`src/rtl/ctrl_pipe_reg.sv`:
```
// Pipeline register for decoded control bundles between core stages.
// Holds on a data-cache stall, loads a NOP bubble on flush, and flags reset/flush contents.
module ctrl_pipe_reg #(
  parameter int unsigned       WIDTH   = 8,
  parameter logic [WIDTH-1:0]  NOP_VAL = '0,
  parameter logic [WIDTH-1:0]  RST_VAL = '0
) (
  input  logic             clk,
  input  logic             reset,
  input  logic             en,
  input  logic             clr,
  input  logic [WIDTH-1:0] d,
  output logic [WIDTH-1:0] q,
  output logic             bubble
);

  logic [WIDTH-1:0] ctrl_q = RST_VAL;
  logic [WIDTH-1:0] ctrl_d;
  logic             bubble_q = 1'b1;
  logic             bubble_d;

  // A flush request seen while stalled is dropped; only an enabled edge can act on clr.
  always_comb begin
    ctrl_d   = ctrl_q;
    bubble_d = bubble_q;
    if (en) begin
      if (clr) begin
        ctrl_d   = NOP_VAL;
        bubble_d = 1'b1;
      end else begin
        ctrl_d   = d;
        bubble_d = 1'b0;
      end
    end
  end

  always_ff @(posedge clk) begin
    if (reset) begin
      ctrl_q   <= RST_VAL;
      bubble_q <= 1'b1;
    end else begin
      ctrl_q   <= ctrl_d;
      bubble_q <= bubble_d;
    end
  end

  assign q      = ctrl_q;
  assign bubble = bubble_q;

endmodule

```
`config.mk`:
```
export PLATFORM = ihp-sg13g2
export DESIGN_NAME = ctrl_pipe_reg
export DESIGN_NICKNAME = d
export VERILOG_FILES = /design/src/rtl/ctrl_pipe_reg.sv
export SDC_FILE = /design/constraint.sdc
export NUM_CORES = 1
export LEC_CHECK = 0
export BUFFER_PORTS_ARGS = -buffer_cell sg13g2_buf_1
export CAP_MARGIN = 0
export CORE_AREA = 24 24 87 90
export DETAILED_ROUTE_END_ITERATION = 8
export DIE_AREA = 0 0 111 114
export PLACE_DENSITY = 0.48
export SYNTH_ARGS = -nofsm -noshare
export SYNTH_HDL_FRONTEND = slang
export SYNTH_SLANG_ARGS = --single-unit
```
`constraint.sdc`:
```
create_clock -name clk -period 0.8 [get_ports clk]
set_input_delay 0.08 -clock clk [delete_from_list [all_inputs] [get_ports clk]]
set_output_delay 0.08 -clock clk [all_outputs]
set_load 0.1 [all_outputs]
```
After elaboration in Yosys (flattened, before gate mapping)
Index checks and enable logic that the tools add are counted.
{"block": "totals", "regBits": 9, "input_bits": 12, "elab_cells": 4}
{"block": "op_classes", "n_mux": 2}
{"op": "8-bit 2-to-1 mux", "count": 1}
{"op": "1-bit 2-to-1 mux", "count": 1}

Logic depth before layout (Yosys ltp)
Gate-level depths: netlist of run 1.
{"block": "logic_depth", "word_depth": 1, "mapped_depth": 3}

Least setup slack after synthesis of run 1
OpenSTA, ideal clock, no wires.
{"block": "synth_path", "path_type": "reg2reg", "startpoint": "register bubble (netlist name)", "endpoint": "register bubble_q, in the netlist bubble", "setup_time_ns": 0.115, "t_arrival_ns": 0.684, "required_ns": 0.685, "slack_ns": 0.001, "path_stages_with_launch": 3, "synth_period_minus_slack_ns": 0.799, "path_cell_list": "dfrbpq_1 -> mux2_1 -> or2_1"}
{"element": "end signal: assignment", "line": "43", "rtl": "bubble_q <= bubble_d;"}
{"element": "end: declaration", "line": "19", "rtl": "logic bubble_q = 1'b1;"}

Worst setup path after layout of run 1
{"block": "layout_path", "startpoint": "register ctrl_q[0], in the netlist q[0]", "endpoint": "output q[0]"}
{"element": "start: declaration", "line": "17", "rtl": "logic [WIDTH-1:0] ctrl_q = RST_VAL;"}
{"element": "start signal: assignment", "line": "42", "rtl": "ctrl_q <= ctrl_d;"}
{"element": "end: declaration", "line": "13", "rtl": "output logic [WIDTH-1:0] q,"}
No word-level cell between the ends.

==> run metrics, run 1 <==
Worst path slowest cell dfrbpq_1; CTS tree done; LEAKAGE 175.0 nW; Clk pwr share 19.1%; GRT Overall Usage 1.972%; Metal2 usage 3.818%; Pwr Total 944.9 uW; FP Rows 16; Clock Latency Late Sink 150 ps; wire per inst 23.57 um; first-pass GRT wire length 2534 um; net load switching power 197.2 uW; maximum clock insertion buffer count 2; Final WS setup 191.1 ps; Yosys reg bits 9; # Max-Cap Violations 0; YS warnings 1; Final Wtd Congestion 0.5445; sequential share of power 66.2%; Cell Area, Placed 0.001020 mm2; detailed placement HPWL 1460 um; Final Cell Area 0.001052 mm2; commonest cells in the netlist dfrbpq_1, a21oi_1, nand2b_1, nand3b_1; Worst IR Drop VDD 2492 uV; critical path peak fanout 2; Hold Crit Class primary input to flip-flop; FMAX 1642 MHz; Setup Skew 0 ps; top_reg_cell synth dfrbpq_1; RSZ-0062 raised after global routing false; actual slew at the worst max-slew pin 132.8 ps; synthesized area per cell 20.15 um2; clock transition at the registers of the reported paths 60 ps; Int Pwr 747.5 uW; vias per inst 4.847; Worst EP required 720 ps; status complete, no violations; Metal3 Resource Use GR 4.007%; Tapcells 0; most frequent cell after synthesis dfrbpq_1; vias in the first global route 367; GRT Metal4 Usage 0%; DR iter-0 viols 21; synth unique cells 8; critical path type flip-flop to primary output; Layout Nets 85; Startpoint Class flip-flop; largest net degree at the start of global routing 9; post_cts resized 0; Diodes inserted 0; initial antenna violation count 0; Top delay family on crit path flip-flops; kind of end point of the critical path primary output; DRC 0; setup total negative slack 0 ps; Die ar. 0.01265 mm2; postcts setup bufs 0; port bufs 20; Die Height 114 um; CP peak stage delay 200 ps; Syn Std Cell Area 745.7 um2; clock sink total 9; Pwr Density 897.9 mW/mm2; Mapped Cells 37; Die X 111 um; io pins 21; gr ovfl total 0; largest cells by area after synthesis dfrbpq_1, nand3b_1, a21oi_1, nand2b_1, buf_8; share of cells above drive strength 1 16.67%; H-tree lvl count 1; hold_buf cts 0; max-fanout violation count 0; crit path DAT 530 ps; Period minus WS final 608.9 ps; final-report setup violation count 0; 1st-pass router iterations 2; combinational fraction of design power 14.7%; initial core utilization 19.61%; ratio of final minimum period to clock period 76.11%; largest area contributor in the netlist dfrbpq_1; CTS root buf buf_2; sequential area share after synthesis 59.12%; share of the synthesized area in the top cell type 59.12%; ANT nets after route 0; Buf/Inv on CP 1; global route hottest layer Metal3; crit path cell chain buf_4; core area 0.003803 mm2; Pins Over Slew Limit 0; switch share 20.87%; via count 349; Slew headroom 94.71%; Place WS 100.0 ps; final hold vios 0; CTS Buf Count 3; area grow syn2layout 41.12%; routed wire length 1697 um
## path summary, 6_finish.rpt
check	endpoint	cells after the start	slack [ps]	startpoint
setup / recovery	q[0]	1	190	q[0]
hold / removal	q[4]	3	90	d[4]
setup reg to reg	bubble	2	300	bubble
hold reg to reg	q[5]	2	310	q[5]
## cells in the final DEF (no fill, tap or decap)
cell,instances
a21oi_1,8
tiehi,9
buf_2,3
dfrbpq_1,9
inv_1,1
buf_1,15
nand2b_1,8
nand3b_1,8
or2_1,1
buf_4,9
mux2_1,1
## stage by stage
| step | std cells | utilization [%] | hold slack, ps |
|---|---|---|---|
| 2_1_floorplan | 45 | - | 132.7 |
| 4_1_cts | 72 | 27.67 | 86.47 |
| 6_report | 72 | 27.67 | 92.45 |
| 5_1_grt | 72 | 27.67 | 91.38 |
| 3_3_place_gp | 68 | 26.81 | 258.9 |
| 3_5_place_dp | 68 | 26.81 | 261.6 |
## kinds of logic after synthesis
family                 share of synthesized area (%)
AND/OR/NAND/NOR                                24.57
multiplexers                                   2.433
AO/OA/AOI/OAI                                  9.732
flip-flops                                     59.12
buffers and inverters                          3.163
other                                         0.9732
## cell type report
type	instances	area, um2
fillers	266	2751
multi-input cells	26	274.0
clock buffers	3	27.22
clock inverters	1	5.443
repair buffers	24	239.5
flip-flops and latches	9	440.9
tie cells	9	65.32
## flip-flops by register name (all words and copies together) (netlist names)
signal / count
q: 8
bubble: 1
## layer usage
| layer | wire length, um | vias to the layer above |
|---|---|---|
| Metal1 | - | 197 |
| Metal2 | 752 | 152 |
| Metal3 | 945 | 0 |
| Metal4 | 0 | 0 |
| Metal5 | 0 | - |
## power by group through the flow
stage               Sequential (mW)  Combinational, mW  Clock, mW
floorplan                     0.694             0.0372          0
global placement              0.637              0.140          0
detailed placement            0.636              0.140          0
CTS                           0.625              0.141      0.192
global route                  0.625              0.149      0.211
finish                        0.626              0.139      0.180
Note: power is estimated with default switching activity, not from simulation.
==> run 2, diff against run 1 <==
- ABC_AREA: default -> 1
- PLACE_DENSITY: 0.48 -> 0.47
==> run 2 against run 1 <==
Net effect: via count shrank 0.29%; sequential power is essentially flat; global-route usage is essentially flat; sequential share of layout area grew 1.3 points; synthesized cell count grew 8.1%; hold slack lost 7.2 ps; utilization shrank 0.86 points; largest cell class unchanged; largest power group unchanged; highest routed layer unchanged.
==> run metrics, run 2 <==
crit path cell chain buf_4; Pins Over Slew Limit 0 (unchanged); ANT nets after route 0 (unchanged); Final WS setup 191.0 ps (-0.1530 ps); crit path DAT 530 ps (about the same); core area 0.003803 mm2 (unchanged); Die ar. 0.01265 mm2 (unchanged); # Max-Cap Violations 0 (unchanged); status complete, no violations; CTS tree done; Die Height 114 um (unchanged); port bufs 20 (unchanged); critical path type flip-flop to primary output; Startpoint Class flip-flop; DRC 0 (unchanged); fillers 278 (+4.5%); area grow syn2layout 37.74%; max-fanout violation count 0 (unchanged); Layout Nets 87 (+2.4%); Diodes inserted 0 (unchanged); kind of end point of the critical path primary output; clock transition at the registers of the reported paths 50 ps (about the same); Die X 111 um (unchanged); Setup Skew 0 ps (unchanged); YS warnings 1 (unchanged); initial antenna violation count 0 (unchanged); share of the synthesized area in the top cell type 59.56% (+0.43 points); FMAX 1642 MHz (about the same); ratio of final minimum period to clock period 76.13% (about the same); Yosys reg bits 9 (unchanged); FP Rows 16 (unchanged); gr ovfl total 0 (unchanged); reg-to-reg slack, setup 330 ps (+30 ps); io pins 21 (unchanged); DR WL Metal3 906 um (-4.1%); LEAKAGE 174.9 nW (about the same); initial core utilization 19.47% (-0.14 points); GRT Overall Usage 1.988% (+0.016 points); Hold Crit Class primary input to flip-flop; most frequent cell after synthesis dfrbpq_1; largest net degree at the start of global routing 9 (unchanged); Clock Latency Late Sink 150 ps (about the same); Worst IR Drop VDD 4256 uV (+71%); synth unique cells 10 (+2); vias per inst 4.703 (-3.0%); maximum clock insertion buffer count 2 (unchanged); share of cells above drive strength 1 21.62% (+5.0 points); CP Launch Point bubble; startpoint of the worst-slack reg-to-reg timing path q[4]; Slew headroom 94.20% (-0.50 points); commonest non-fill, non-tap cell in the layout buf_1; vias in the first global route 386 (+5.2%); clock sink total 9 (unchanged); commonest cells after routing, fill and taps aside buf_1, dfrbpq_1, tiehi, buf_4; Mapped Cells 40 (+8.1%); hold path start reset; hold_buf cts 0 (unchanged); CTS root buf buf_2; routed wire length 1748 um (+3.0%); post_cts resized 0 (unchanged); top_reg_cell synth dfrbpq_1; Tapcells 0 (unchanged); Pwr Density 910.7 mW/mm2 (+1.4%); detailed placement HPWL 1489 um (+2.0%); first-pass GRT wire length 2599 um (+2.6%); Buf/Inv on CP 1 (unchanged); sequential area share after synthesis 59.56% (+0.43 points); via count 348 (-0.29%); Cell Area, Placed 987.0 um2 (-3.2%); Worst EP required 720 ps (about the same); Worst path slowest cell dfrbpq_1; placed cell count 70 (+2.9%); Top delay family on crit path flip-flops; RSZ-0062 raised after global routing false; Syn Std Cell Area 740.3 um2 (-0.73%); setup total negative slack 0 ps (unchanged); Place WS 145.1 ps (+45.09 ps); final-report setup violation count 0 (unchanged); Final Wtd Congestion 0.5267 (-3.3%); max FFs per register 8 (unchanged); Period minus WS final 609.0 ps (+0.1530 ps); 1st-pass router iterations 4 (+2); commonest cells in the netlist dfrbpq_1, a21oi_1, nand2_1, nand3_1, inv_2; CP peak stage delay 200 ps (about the same); WL Metal2 842 um (+12%); DR iter-0 viols 25 (+19%); actual slew at the worst max-slew pin 145.4 ps (+12.63 ps); final hold vios 0 (unchanged); synthesized area per cell 18.51 um2 (-8.2%); CTS Buf Count 3 (unchanged); Pwr Total 928.6 uW (-1.7%); largest cells by area after synthesis dfrbpq_1, a21oi_1, nand3_1, nand2_1, buf_16; Finished Layout Cells 74 (+2.8%); largest area contributor in the netlist dfrbpq_1; postcts setup bufs 0 (unchanged); Final Cell Area 0.001020 mm2 (-3.1%); wire per inst 23.62 um (+0.22%); critical path peak fanout 2 (unchanged); DR WL Metal4 0 um (unchanged); H-tree lvl count 1 (unchanged)
run 2: cell count changes after synthesis, sizes merged:
cell    delta
inv        +2
mux2       -1
nand2      +9
nand2b     -7
nand3      +8
nand3b     -8
o21ai      +1
or2        -1
run 2: area by class of cell:
| class | instances | area (um2) | share of cell area, % |
|---|---|---|---|
| flip-flops and latches | 9 | 440.9 | 43.24 |
| repair buffers | 23 | 234.1 | 22.95 |
| multi-input cells | 27 | 232.2 | 22.78 |
| tie cells | 9 | 65.32 | 6.406 |
| clock buffers | 3 | 27.22 | 2.669 |
| inverters | 2 | 14.52 | 1.423 |
| clock inverters | 1 | 5.443 | 0.5338 |
run 2: logic make-up (layout without fill, tap and decap cells):
logic type,Yosys count,count (layout),synth area share [%]
AOI/OAI and AO/OA,9,9,11.03
buffers and inverters,3,29,8.088
DFF,9,9,59.56
other,1,9,0.9804
and+or+nand+nor,18,18,20.34
run 2: where the power goes:
group,internal [mW],total (mW),switching [mW]
combinational,0.0360,0.129,0.0928
sequential,0.621,0.627,0.00594
clock,0.0782,0.173,0.0948
total,0.735,0.929,0.194
run 2: per-stage QoR:
| stage | hold WS, ps | util [%] |
|---|---|---|
| floorplan | 132.7 | - |
| global placement | 247.7 | 25.95 |
| detailed placement | 250.4 | 25.95 |
| CTS | 80.43 | 26.81 |
| global route | 93.57 | 26.81 |
| finish | 85.27 | 26.81 |
run 2: metal layers:
layer   global-route usage (%)  vias to the layer above  share of wire [%]
Metal1                       -                      200                  -
Metal2                   4.589                      148                 48
Metal3                   3.495                        0                 52
Metal4                       0                        0                  0
Metal5                       0                        -                  0
run 2: path summary, 6_finish.rpt:
| kind | end | cells past startpoint |
|---|---|---|
| max | bubble | 1 |
| min | q[3] | 2 |
| max reg2reg | q[4] | 2 |
| min reg2reg | q[6] | 2 |
